--- config.mk ---
export PLATFORM = asap7
export DESIGN_NAME = router_pkt_reader_flat
export DESIGN_NICKNAME = d
export VERILOG_FILES = /design/src/rtl/router_pkt_reader_if.sv /design/src/rtl/router_pkt_reader.sv /design/src/flat_wrapper.sv
export SDC_FILE = /design/constraint.sdc
export NUM_CORES = 1
export LEC_CHECK = 0
export BUFFER_PORTS_ARGS = -buffer_cell BUFx2_ASAP7_75t_R
export CORE_MARGIN = 1
export CORE_UTILIZATION = 35
export CORNER = WC
export CTS_CLUSTER_SIZE = 30
export DETAILED_ROUTE_END_ITERATION = 6
export GPL_TIMING_DRIVEN = 0
export SYNTH_ARGS = -nofsm -noshare
export SYNTH_HDL_FRONTEND = slang
export SYNTH_SLANG_ARGS = --single-unit
--- constraint.sdc ---
# times in ps, capacitances in fF
create_clock -name clk -period 812 [get_ports clk]
set_clock_uncertainty 10 [all_clocks]
set_input_delay 40.6 -clock clk [delete_from_list [all_inputs] [get_ports clk]]
set_output_delay 40.6 -clock clk [all_outputs]
set_load 5 [all_outputs]
--- src/rtl/router_pkt_reader_if.sv ---
// router_pkt_reader_if: FIFO read side, output byte stream and packet status of the packet reader.
interface router_pkt_reader_if #(parameter int CNT_W = 8);
  logic fifo_empty;
  logic [7:0] fifo_data;
  logic rd_en;
  logic out_valid;
  logic [7:0] out_data;
  logic out_sop;
  logic out_eop;
  logic out_ready;
  logic [1:0] pkt_addr;
  logic [5:0] pkt_len;
  logic pkt_done;
  logic parity_err;
  logic [CNT_W-1:0] pkt_count;
  logic [CNT_W-1:0] err_count;
  modport master(
    input fifo_empty, fifo_data, out_ready,
    output rd_en, out_valid, out_data, out_sop, out_eop,
    output pkt_addr, pkt_len, pkt_done, parity_err, pkt_count, err_count
  );
  modport slave(
    output fifo_empty, fifo_data, out_ready,
    input rd_en, out_valid, out_data, out_sop, out_eop,
    input pkt_addr, pkt_len, pkt_done, parity_err, pkt_count, err_count
  );
endinterface

--- src/rtl/router_pkt_reader.sv ---
// router_pkt_reader: reads header/payload/parity packets from a FIFO, forwards bytes through a 2-entry buffer and reports status.
module router_pkt_reader #(parameter int CNT_W = 8) (
  input logic clk,
  input logic rst,
  router_pkt_reader_if.master bus
);
  typedef enum logic [1:0] {HDR, PAYLOAD, PARITY} state_t;
  state_t state, state_n;
  logic inflight, cap, pop;
  logic [1:0] occ;
  logic [9:0] buf0, buf1, ent;
  logic [7:0] b, acc, acc_n;
  logic [5:0] rem, rem_n;
  assign b = bus.fifo_data;
  assign cap = inflight;
  assign pop = bus.out_valid && bus.out_ready;
  // Reading only when the buffer is guaranteed a free slot for the byte next cycle.
  assign bus.rd_en = !rst && !bus.fifo_empty && ({1'b0, occ} + {2'b0, inflight} <= 3'd1 + {2'b0, pop});
  assign bus.out_valid = occ != 2'd0;
  assign {bus.out_sop, bus.out_eop, bus.out_data} = buf0;
  assign ent = {state == HDR, state == PARITY, b};
  always_comb begin
    state_n = !cap ? state :
              state == HDR ? (b[7:2] != 6'd0 ? PAYLOAD : PARITY) :
              state == PAYLOAD ? (rem == 6'd1 ? PARITY : PAYLOAD) : HDR;
    acc_n = !cap ? acc : state == HDR ? b : state == PAYLOAD ? acc ^ b : acc;
    rem_n = !cap ? rem : state == HDR ? b[7:2] : state == PAYLOAD ? rem - 6'd1 : rem;
  end
  always_ff @(posedge clk) begin
    if (rst) begin
      state <= HDR;
      inflight <= 1'b0;
      occ <= 2'd0;
      buf0 <= '0;
      buf1 <= '0;
      acc <= '0;
      rem <= '0;
      bus.pkt_addr <= '0;
      bus.pkt_len <= '0;
      bus.pkt_done <= 1'b0;
      bus.parity_err <= 1'b0;
      bus.pkt_count <= '0;
      bus.err_count <= '0;
    end else begin
      state <= state_n;
      acc <= acc_n;
      rem <= rem_n;
      inflight <= bus.rd_en;
      occ <= occ + {1'b0, cap} - {1'b0, pop};
      if (cap && (occ == 2'd0 || (occ == 2'd1 && pop))) buf0 <= ent;
      else if (pop && occ == 2'd2) buf0 <= buf1;
      if (cap && ((occ == 2'd1 && !pop) || (occ == 2'd2 && pop))) buf1 <= ent;
      if (cap && state == HDR) {bus.pkt_len, bus.pkt_addr} <= b;
      bus.pkt_done <= cap && state == PARITY;
      bus.parity_err <= cap && state == PARITY && b != acc;
      if (cap && state == PARITY) bus.pkt_count <= bus.pkt_count + 1'b1;
      if (cap && state == PARITY && b != acc && bus.err_count != '1) bus.err_count <= bus.err_count + 1'b1;
    end
  end
endmodule

--- src/flat_wrapper.sv ---
// flat-port wrapper written by rule: the top's interface ports become plain ports
module router_pkt_reader_flat 
#(parameter int CNT_W = 8)
  (clk, rst, bus_fifo_empty, bus_fifo_data, bus_out_ready, bus_rd_en, bus_out_valid, bus_out_data, bus_out_sop, bus_out_eop, bus_pkt_addr, bus_pkt_len, bus_pkt_done, bus_parity_err, bus_pkt_count, bus_err_count);
  router_pkt_reader_if #(.CNT_W(CNT_W)) bus_i ();
  input logic clk;
  input logic rst;
  input wire logic [$bits(bus_i.fifo_empty)-1:0] bus_fifo_empty;
  input wire logic [$bits(bus_i.fifo_data)-1:0] bus_fifo_data;
  input wire logic [$bits(bus_i.out_ready)-1:0] bus_out_ready;
  output wire logic [$bits(bus_i.rd_en)-1:0] bus_rd_en;
  output wire logic [$bits(bus_i.out_valid)-1:0] bus_out_valid;
  output wire logic [$bits(bus_i.out_data)-1:0] bus_out_data;
  output wire logic [$bits(bus_i.out_sop)-1:0] bus_out_sop;
  output wire logic [$bits(bus_i.out_eop)-1:0] bus_out_eop;
  output wire logic [$bits(bus_i.pkt_addr)-1:0] bus_pkt_addr;
  output wire logic [$bits(bus_i.pkt_len)-1:0] bus_pkt_len;
  output wire logic [$bits(bus_i.pkt_done)-1:0] bus_pkt_done;
  output wire logic [$bits(bus_i.parity_err)-1:0] bus_parity_err;
  output wire logic [$bits(bus_i.pkt_count)-1:0] bus_pkt_count;
  output wire logic [$bits(bus_i.err_count)-1:0] bus_err_count;
  assign bus_i.fifo_empty = bus_fifo_empty;
  assign bus_i.fifo_data = bus_fifo_data;
  assign bus_i.out_ready = bus_out_ready;
  assign bus_rd_en = bus_i.rd_en;
  assign bus_out_valid = bus_i.out_valid;
  assign bus_out_data = bus_i.out_data;
  assign bus_out_sop = bus_i.out_sop;
  assign bus_out_eop = bus_i.out_eop;
  assign bus_pkt_addr = bus_i.pkt_addr;
  assign bus_pkt_len = bus_i.pkt_len;
  assign bus_pkt_done = bus_i.pkt_done;
  assign bus_parity_err = bus_i.parity_err;
  assign bus_pkt_count = bus_i.pkt_count;
  assign bus_err_count = bus_i.err_count;
  router_pkt_reader #(.CNT_W(CNT_W)) u_core (.clk(clk), .rst(rst), .bus(bus_i));
endmodule
# ---- Word level (Yosys, flattened, before mapping)
# Index checks and enable logic that the tools add are counted.
# W data, S select, Z words.
dict set report totals {
  reg_bits 65
  input_bits 12
  output_inout_bits 38
  word_cells 63
}
dict set report classes {
  n_addsub 7
  n_lt_le_gt_ge 1
  eq_ne 7
  mux 10
  n_bitwise 1
  reduce_logical 24
}
# op n
set ops {}
lappend ops {{$mux W10} 2}
lappend ops {{$add A8 B1 Y8 const B} 2}
lappend ops {{$mux W8} 2}
lappend ops {{$logic_and A1 B1 Y1} 12}
lappend ops {{$mux W6} 2}
lappend ops {{$mux W2} 4}
lappend ops {{$ne A8 B8 Y1} 1}
lappend ops {{$ne A8 B8 Y1 const B} 1}
lappend ops {{$xor A8 B8 Y8} 1}
lappend ops {{$eq A6 B1 Y1 const B} 1}
lappend ops {{$reduce_bool A2 Y1} 3}
lappend ops {{$reduce_bool A6 Y1} 1}
lappend ops {{$sub A6 B1 Y6 const B} 1}
lappend ops {{$eq A2 B1 Y1 const B} 2}
lappend ops {{$eq A2 B2 Y1 const B} 2}
lappend ops {{$logic_not A2 Y1} 2}
lappend ops {{$add A2 B1 Y3} 1}
lappend ops {{$le A3 B3 Y1} 1}
lappend ops {{$logic_not A1 Y1} 3}
lappend ops {{$add A1 B1 Y2 const A} 1}
lappend ops {{$add A2 B1 Y2} 1}
lappend ops {{$logic_or A1 B1 Y1} 2}
lappend ops {{$reduce_and A2 Y1} 1}
lappend ops {{$sub A2 B1 Y2} 1}

# ---- Depth between registers and ports, before layout
# Gate-level depths: netlist (run 1).
dict set report depth {
  word_depth 6
  mapped_depth 8
  mapped_depth_nobuf 5
}

# ---- Worst setup path before layout (run 1)
# OpenSTA, ideal clock, no wires.
dict set report synth_path {
  path_type {reg2reg}
  start {reg u_core.bus.pkt_count[0] (netlist name)}
  end {reg u_core.bus.pkt_count[7] (netlist name)}
  setup_time_ps 27.6
  arrival_time_ps 361.6
  required_ps 774.4
  path_slack_ps 412.8
  path_stages_with_launch 6
  n_path_buf 0
  period_less_slack_ps 399.2
  path_cell_list {DFFHQNx1 OR3x1 OR5x1 OR4x1 XNOR2x1 AND2x4}
}
dict set report synth_via {
  elab_chain_len 1
}
# element line_no
set synth_rtl {}
lappend synth_rtl {{$add A8 B1 Y8} router_pkt_reader.sv:56} ;# if (cap && state == PARITY) bus.pkt_count <= bus.pkt_count + 1'b1;
# No other way between the ends.
# A chain may end at the register's enable or synchronous reset.

# ---- Worst setup path after layout (run 1)
dict set report layout_path {
  start {reg u_core.occ[1]}
  end {out bus_rd_en}
}
dict set report layout_via {
  elab_chain_len 5
  word_cells_on_any_way 6
  classes_between {2 x add/sub; 1 x order compare; 3 x reduce/logical}
}
# element line_no
set layout_rtl {}
lappend layout_rtl {{start: declaration} router_pkt_reader.sv:10} ;# logic [1:0] occ;
lappend layout_rtl {{start signal: assignment} router_pkt_reader.sv:49} ;# occ <= occ + {1'b0, cap} - {1'b0, pop};
lappend layout_rtl {{$reduce_bool A2 Y1} router_pkt_reader.sv:19} ;# assign bus.out_valid = occ != 2'd0;
lappend layout_rtl {{$logic_and A1 B1 Y1} router_pkt_reader.sv:16} ;# assign pop = bus.out_valid && bus.out_ready;
lappend layout_rtl {{$add A1 B1 Y2} router_pkt_reader.sv:18} ;# assign bus.rd_en = !rst && !bus.fifo_empty && ({1'b0, occ} + {2'b0, inflight} <= 3'd1 + {2'b0, pop});
lappend layout_rtl {{$le A3 B3 Y1 (*)} router_pkt_reader.sv:18}
lappend layout_rtl {{$logic_and A1 B1 Y1 (*)} router_pkt_reader.sv:18}
lappend layout_rtl {{end: declaration} flat_wrapper.sv:11} ;# output wire logic [$bits(bus_i.rd_en)-1:0] bus_rd_en;
# Every way passes the cells marked *; elsewhere a longest branch is shown, timed or not.

==> results of run 1 <==
[metal layers]
metal,share of wire [%],wire length [um],global-route usage [%]
M5,4.3,43,2.92
M6,0,0,0
M7,0,0,0
M2,42,421,14.9
M4,5.6,56,1.57
M3,48,486,12.8
[final cells by class]
type	instances	area (um2)	share of cell area (%)
clock buffers	14	2.00	3.41
repair buffers	55	4.01	6.84
flip-flops and latches	65	19.0	32.3
well taps	86	2.51	4.28
multi-input cells	243	25.0	42.7
inverters	59	2.58	4.40
plain buffers	42	3.41	5.82
clock inverters	2	0.146	0.249
[worst max-delay path by stage]
stage	start	endpoint	slack, ps	cells after the start
global route	u_core.occ[1]$_SDFF_PP0_	bus_rd_en	337	4
floorplan	u_core.bus.pkt_count[0]$_SDFFE_PP0P_	u_core.bus.pkt_count[7]$_SDFFE_PP0P_	413	5
detailed placement	u_core.state[1]$_SDFFE_PP0P_	u_core.bus.pkt_len[4]$_SDFFE_PP0P_	378	7
finish	u_core.occ[1]$_SDFF_PP0_	bus_rd_en	362	4
CTS	u_core.occ[1]$_SDFF_PP0_	bus_rd_en	356	4
global placement	u_core.state[1]$_SDFFE_PP0P_	u_core.bus.pkt_len[4]$_SDFFE_PP0P_	377	7
[cells in the mapped netlist (6+ instances only)]
cell type	n	area [um2]
DFFHQNx1	65	19.0
AOI21x1	7	0.816
AND3x1	19	1.66
OR3x1	12	1.05
NAND2x1	40	3.50
OR4x1	9	0.919
AO21x1	21	1.84
OA211x2	26	3.03
XOR2x2	8	1.28
AND2x2	10	0.875
BUFx2	34	2.48
AO32x1	8	0.933
OR2x2	6	0.525
OA21x2	26	2.65
INVx1	59	2.58
NOR2x1	24	2.10
[critical path: stages, from the launching register on]
cell and delay [ps]:
DFFHQNx1 111, OA21x2 68, AO21x1 44, AND3x1 41, BUFx2 43
[flip-flops by register name, summed over array words and instances (netlist names)]
name	cells
u_core.rem	6
u_core.occ	2
u_core.bus.pkt_addr	2
u_core.bus.parity_err	1
u_core.bus.pkt_done	1
u_core.cap	1
u_core.state	2
u_core.bus.pkt_count	8
u_core.buf1	10
u_core.bus.err_count	8
u_core.buf0	10
u_core.acc	8
u_core.bus.pkt_len	6
[logic make-up (layout without fill, tap and decap cells)]
logic type / after synthesis / after routing / synth area share [%]
AO/OA/AOI/OAI: 98 / 98 / 21.7
flip-flops: 65 / 65 / 37.9
buffers and inverters: 101 / 172 / 12.0
XOR/XNOR: 14 / 14 / 4.55
AND/OR/NAND/NOR: 131 / 131 / 23.8
[through the flow]
stage,util [%],total power [mW]
after floorplan,-,0.106
after global placement,40.5,0.111
after detailed placement,40.5,0.111
after CTS,42.5,0.175
after global routing,42.5,0.179
final,42.5,0.174
[power by group]
part	switching, mW	leakage (nW)	internal, mW	total [mW]
clock	0.0276	39.1	0.0375	0.0651
combinational	0.0143	577	0.0133	0.0281
sequential	0.00233	169	0.0781	0.0806
==> out/metrics.cfg, run 1 <==
[status]
status = finished clean

[detailed_routing]
drt-total-wl_um = 1010
drc = 0
ant_nets = 0
drtIter0Drc = 87
via_per_inst = 6.38
dr.pass1.iters = 3
num_vias = 3612
wl_per_cell_um = 1.78

[floorplanning]
num_rows = 43
start_util_pct = 36.2
coreArea_um2 = 138
dieArea_um2 = 195
die_w_um = 13.9
die-height_um = 13.9
num_io_pins = 50

[sta]
fmax_ghz = 2.22
finalHoldViolations = 0
drv_slew = 0
worstMarginPinSlew_ps = 101
tns_ps = 0
rsz0062_at_grt = false
period_share_pct = 55.4
period_minus_slack_ps = 450
fin_ws_ps = 362
hold_slack_ps = 5.24
finalSetupViolations = 0
slew_headroom_pct = 68.6

[yosys]
synth_top_flop_cell = DFFHQNx1
synth.avg_cell_area_um2 = 0.122
synth_cell_type_count = 35
seq_area_frac_synth_pct = 37.9
syn_area_um2 = 50.0
syn-num-nets = 421
syn_inst = 409
async_reset_ff_share_pct = 0
ys_ff_latch = 65
ys_warn_count = 1

[layout]
final_common_cell = BUFx2
num-nets-final = 487
mostFrequentLayoutCells = 89 x BUFx2, 65 x DFFHQNx1, 59 x INVx1
fin_cells = 566
drive_gt1_share_pct = 41.5
diodes = 0
nFillCells = 733
design_area_um2 = 58.6
area_growth_pct = 17.3

[critical_path]
cp.required_ps = 761
cp.arrival_ps = 399
critPathLaunchType = flop
timing.rr.end = u_core.bus.pkt_len[4]$_SDFFE_PP0P_
rrSetupSlack_ps = 376
path_max_fanout = 10
endpoint_kind = primary output
ff2ff_path_depth = 7
r2r_start = u_core.state[1]$_SDFFE_PP0P_
crit_type = reg2out

[grt]
grt_max_degree = 12
gr-usage-all-layers_pct = 6.59
first_global_vias = 3497
grt_pass1_wl_um = 1640
gr-total-overflow = 0

[clock_tree]
clkTransAtPathRegs_ps = 34
clockRootBuffer = BUFx4
clk_latency_ps = 91
cts_tree = done
postCtsSetupBuffers = 0
htreeDepth = 3
ctsHoldBuffers = 8
cts_buffers = 9
cts_repair_resize_count = 0
clock_sinks = 65
cts_buffer_depth = 2

[hold_path]
hold_class = in2reg
whs_endpoint = u_core.buf0[6]$_SDFFE_PP0P_
hp-start = bus_fifo_data[6]
holdPathStages = 4

[flow_run]
cap_violations = 0

[power]
p_per_area_mw_per_mm2 = 2960
max-vdd-ir-drop_mv = 1.09
power.leakage_nw = 785

[placed_design]
dp.cells = 541
portBuffers = 46
post-place-ws_ps = 378
dp_hpwl_um = 734
postPlaceCellArea_um2 = 55.8
place.gp.congestion = 0.530

No activity file was read; power rests on OpenSTA's default activity.
==> inputs of run 2 (changes only) <==
--- a/config.mk
+++ b/config.mk
@@ -5,6 +5,7 @@
 export SDC_FILE = /design/constraint.sdc
 export NUM_CORES = 1
 export LEC_CHECK = 0
+export ABC_AREA = 1
 export BUFFER_PORTS_ARGS = -buffer_cell BUFx2_ASAP7_75t_R
 export CORE_MARGIN = 1
 export CORE_UTILIZATION = 35
==> constraint.sdc (replaced) <==
# times in ps, capacitances in fF
create_clock -name clk -period 390 [get_ports clk]
set_clock_uncertainty 10 [all_clocks]
set_input_delay 19.5 -clock clk [delete_from_list [all_inputs] [get_ports clk]]
set_output_delay 19.5 -clock clk [all_outputs]
set_load 5 [all_outputs]
==> out/metrics.cfg, run 2 <==
[yosys]
post-synth-top-area-cell = DFFHQNx1
synth.avg_cell_area_um2 = 0.134  ; +9.7%
ys_top_cells_by_area = DFFHQNx1 36%, OA21x2 9.5%, AOI21x1 5.1%
async_reset_ff_share_pct = 0  ; unchanged
synth_top_flop_cell = DFFHQNx1
synth_cell_type_count = 34  ; -2.9%
yosysTopAreaCellShare_pct = 36.2  ; -1.8 points
syn-num-nets = 403  ; -4.3%
synth_most_common_cell = DFFHQNx1
synthTopCellsByCount = 65 x DFFHQNx1, 55 x INVx1, 49 x OA21x2, 26 x NAND2x1, 23 x AOI21x1
ys_warn_count = 1  ; unchanged
syn_inst = 391  ; -4.4%
ys_ff_latch = 65  ; unchanged
syn_area_um2 = 52.4  ; +4.9%
seq_area_frac_synth_pct = 36.2  ; -1.8 points

[grt]
gr-usage-all-layers_pct = 6.62  ; +0.029 points
gr-total-overflow = 0  ; unchanged
grt_pass1_wl_um = 1660  ; +1.4%
grt_max_degree = 11  ; -1
first_global_vias = 3440  ; -1.6%

[placed_design]
place.gp.congestion = 0.538  ; +1.6%
portBuffers = 49  ; +6.5%
postPlaceCellArea_um2 = 58.6  ; +5.0%
dp.cells = 530  ; -2.0%
dp_hpwl_um = 747  ; +1.7%

[critical_path]
crit_type = reg2out
cp.required_ps = 361  ; -401 ps
critPathLaunchType = flop
rrSetupSlack_ps = 10  ; -366 ps
path_max_fanout = 4  ; -6
endpoint_kind = primary output
cp.arrival_ps = 364  ; -36 ps

[sta]
drv_slew = 0  ; unchanged
rsz0062_at_grt = true
period_share_pct = 101
slew_headroom_pct = 55.1  ; -13 points
fin_ws_ps = -3.02  ; -365 ps
fmax_ghz = 2.54
period_minus_slack_ps = 393
finalHoldViolations = 0  ; unchanged
worstMarginPinSlew_ps = 144  ; +43.0 ps
finalSetupViolations = 1  ; +1
hold_slack_ps = 15.0  ; +9.81 ps

[floorplanning]
num_rows = 45  ; +4.7%
coreArea_um2 = 148  ; +7.5%
num_io_pins = 50  ; unchanged
die_w_um = 14.2  ; +2.1%
die-height_um = 14.2  ; +2.1%
start_util_pct = 35.4  ; -0.88 points
dieArea_um2 = 203  ; +4.2%

[layout]
seqCellArea_um2 = 19.0  ; about the same
drive_gt1_share_pct = 46.8  ; +5.4 points
mostFrequentLayoutCells = 100 x BUFx2, 64 x DFFHQNx1, 54 x INVx1
largestRegisters = u_core.buf0: 10 flops, u_core.buf1: 10 flops
diodes = 0  ; unchanged
final_common_cell = BUFx2
nFillCells = 758  ; +3.4%
area_growth_pct = 23.3
fin_cells = 594  ; +4.9%
num-nets-final = 512  ; +5.1%
fin_util_pct = 43.6  ; +1.1 points
multi_input_area_um2 = 29.2  ; +17%
design_area_um2 = 64.6  ; +10%

[status]
violations = negative setup slack
status = finished, violations left

[clock_tree]
cts_buffer_depth = 2  ; unchanged
clockRootBuffer = BUFx4
htreeDepth = 3  ; unchanged
clk_latency_ps = 92  ; about the same
clkTransAtPathRegs_ps = 32  ; -2 ps
cts_tree = done
clock_sinks = 65  ; unchanged
cts_buffers = 9  ; unchanged

[detailed_routing]
wl_m3_um = 518  ; +6.6%
via_per_inst = 6.24  ; -2.2%
ant_nets = 0  ; unchanged
m2_length_um = 444  ; +5.5%
drt-total-wl_um = 1090  ; +7.7%
num_vias = 3708  ; +2.7%
dr.pass1.iters = 4  ; +1
drtIter0Drc = 45  ; -48%
drc = 0  ; unchanged
wl_m4_um = 75  ; +34%
wl_per_cell_um = 1.83  ; +2.7%

[hold_path]
hold_class = in2reg

[power]
p_per_area_mw_per_mm2 = 5780  ; +95%
power.leakage_nw = 842  ; +7.2%
max-vdd-ir-drop_mv = 2.81  ; +160%

[flow_run]
cap_violations = 0  ; unchanged

run 2: timing repair:
| action | CTS | global route |
|---|---|---|
| hold buffers | 21 | 0 |
| resized for setup | 2 | 7 |
| cloned | 0 | 1 |
| hold endpoints to repair | 25 | 0 |
| pin swaps | 0 | 5 |
| setup buffers | 3 | 24 |
| endpoints found under the setup margin | 30 | 22 |
run 2: through the flow:
stage	TNS (ps)	worst slack [ps]	total power [mW]
final	-3.02	-3.02	0.374
after global routing	-29.2	-22.5	0.384
after CTS	-17.7	-17.7	0.373
after detailed placement	-270	-24.8	0.242
after global placement	-228	-22.9	0.242
after floorplan	0	14.3	0.229
run 2: report_power, final:
group	switching, mW	internal [mW]	leakage (nW)
logic	0.0391	0.0326	634
registers	0.00513	0.164	171
clock network	0.0550	0.0767	37.0
run 2: critical path, cell delays in order (launching register included):
cell and delay, ps:
DFFHQNx1 96, NOR2x1 40, NAND2x1 26, NAND2x1 32, AOI211x1 34, BUFx3 44
run 2: layout make-up:
type / instances / area share [%]
buffer: 14 / 2.26
sequential: 65 / 29.3
tap: 90 / 4.06
timing repair buffer: 97 / 11.4
clock buffer: 15 / 3.14
multi-input combinational: 250 / 45.2
timing repair inverter: 1 / 0.0902
inverter: 62 / 4.58
run 2: cells by family after synthesis:
| family | share of synthesized area (%) |
|---|---|
| xor gates and xnor gates | 6.42 |
| AOI/OAI and AO/OA | 29.5 |
| DFF | 36.2 |
| buffers and inverters | 8.31 |
| and+or+nand+nor | 19.6 |
run 2: final timing paths:
kind | cells after the start | endpoint | startpoint
worst max-delay path | 5 | bus_rd_en | u_core.occ[0]$_SDFF_PP0_
worst min-delay path | 5 | u_core.occ[1]$_SDFF_PP0_ | bus_out_ready
worst max register to register | 7 | u_core.buf1[6]$_SDFFE_PP0P_ | u_core.occ[1]$_SDFF_PP0_
worst min register to register | 1 | u_core.bus.err_count[7]$_SDFFE_PP0P_ | u_core.bus.err_count[7]$_SDFFE_PP0P_
run 2: per-layer routing:
layer  track usage (%)  share of wire [%]  vias up
M4                1.74                6.9       43
M6                   0                  0        0
M1                   -                  -     1517
M7                   0                  0        -
M2                15.2                 41     2003
M5                2.75                4.1        0
M3                12.7                 48      145
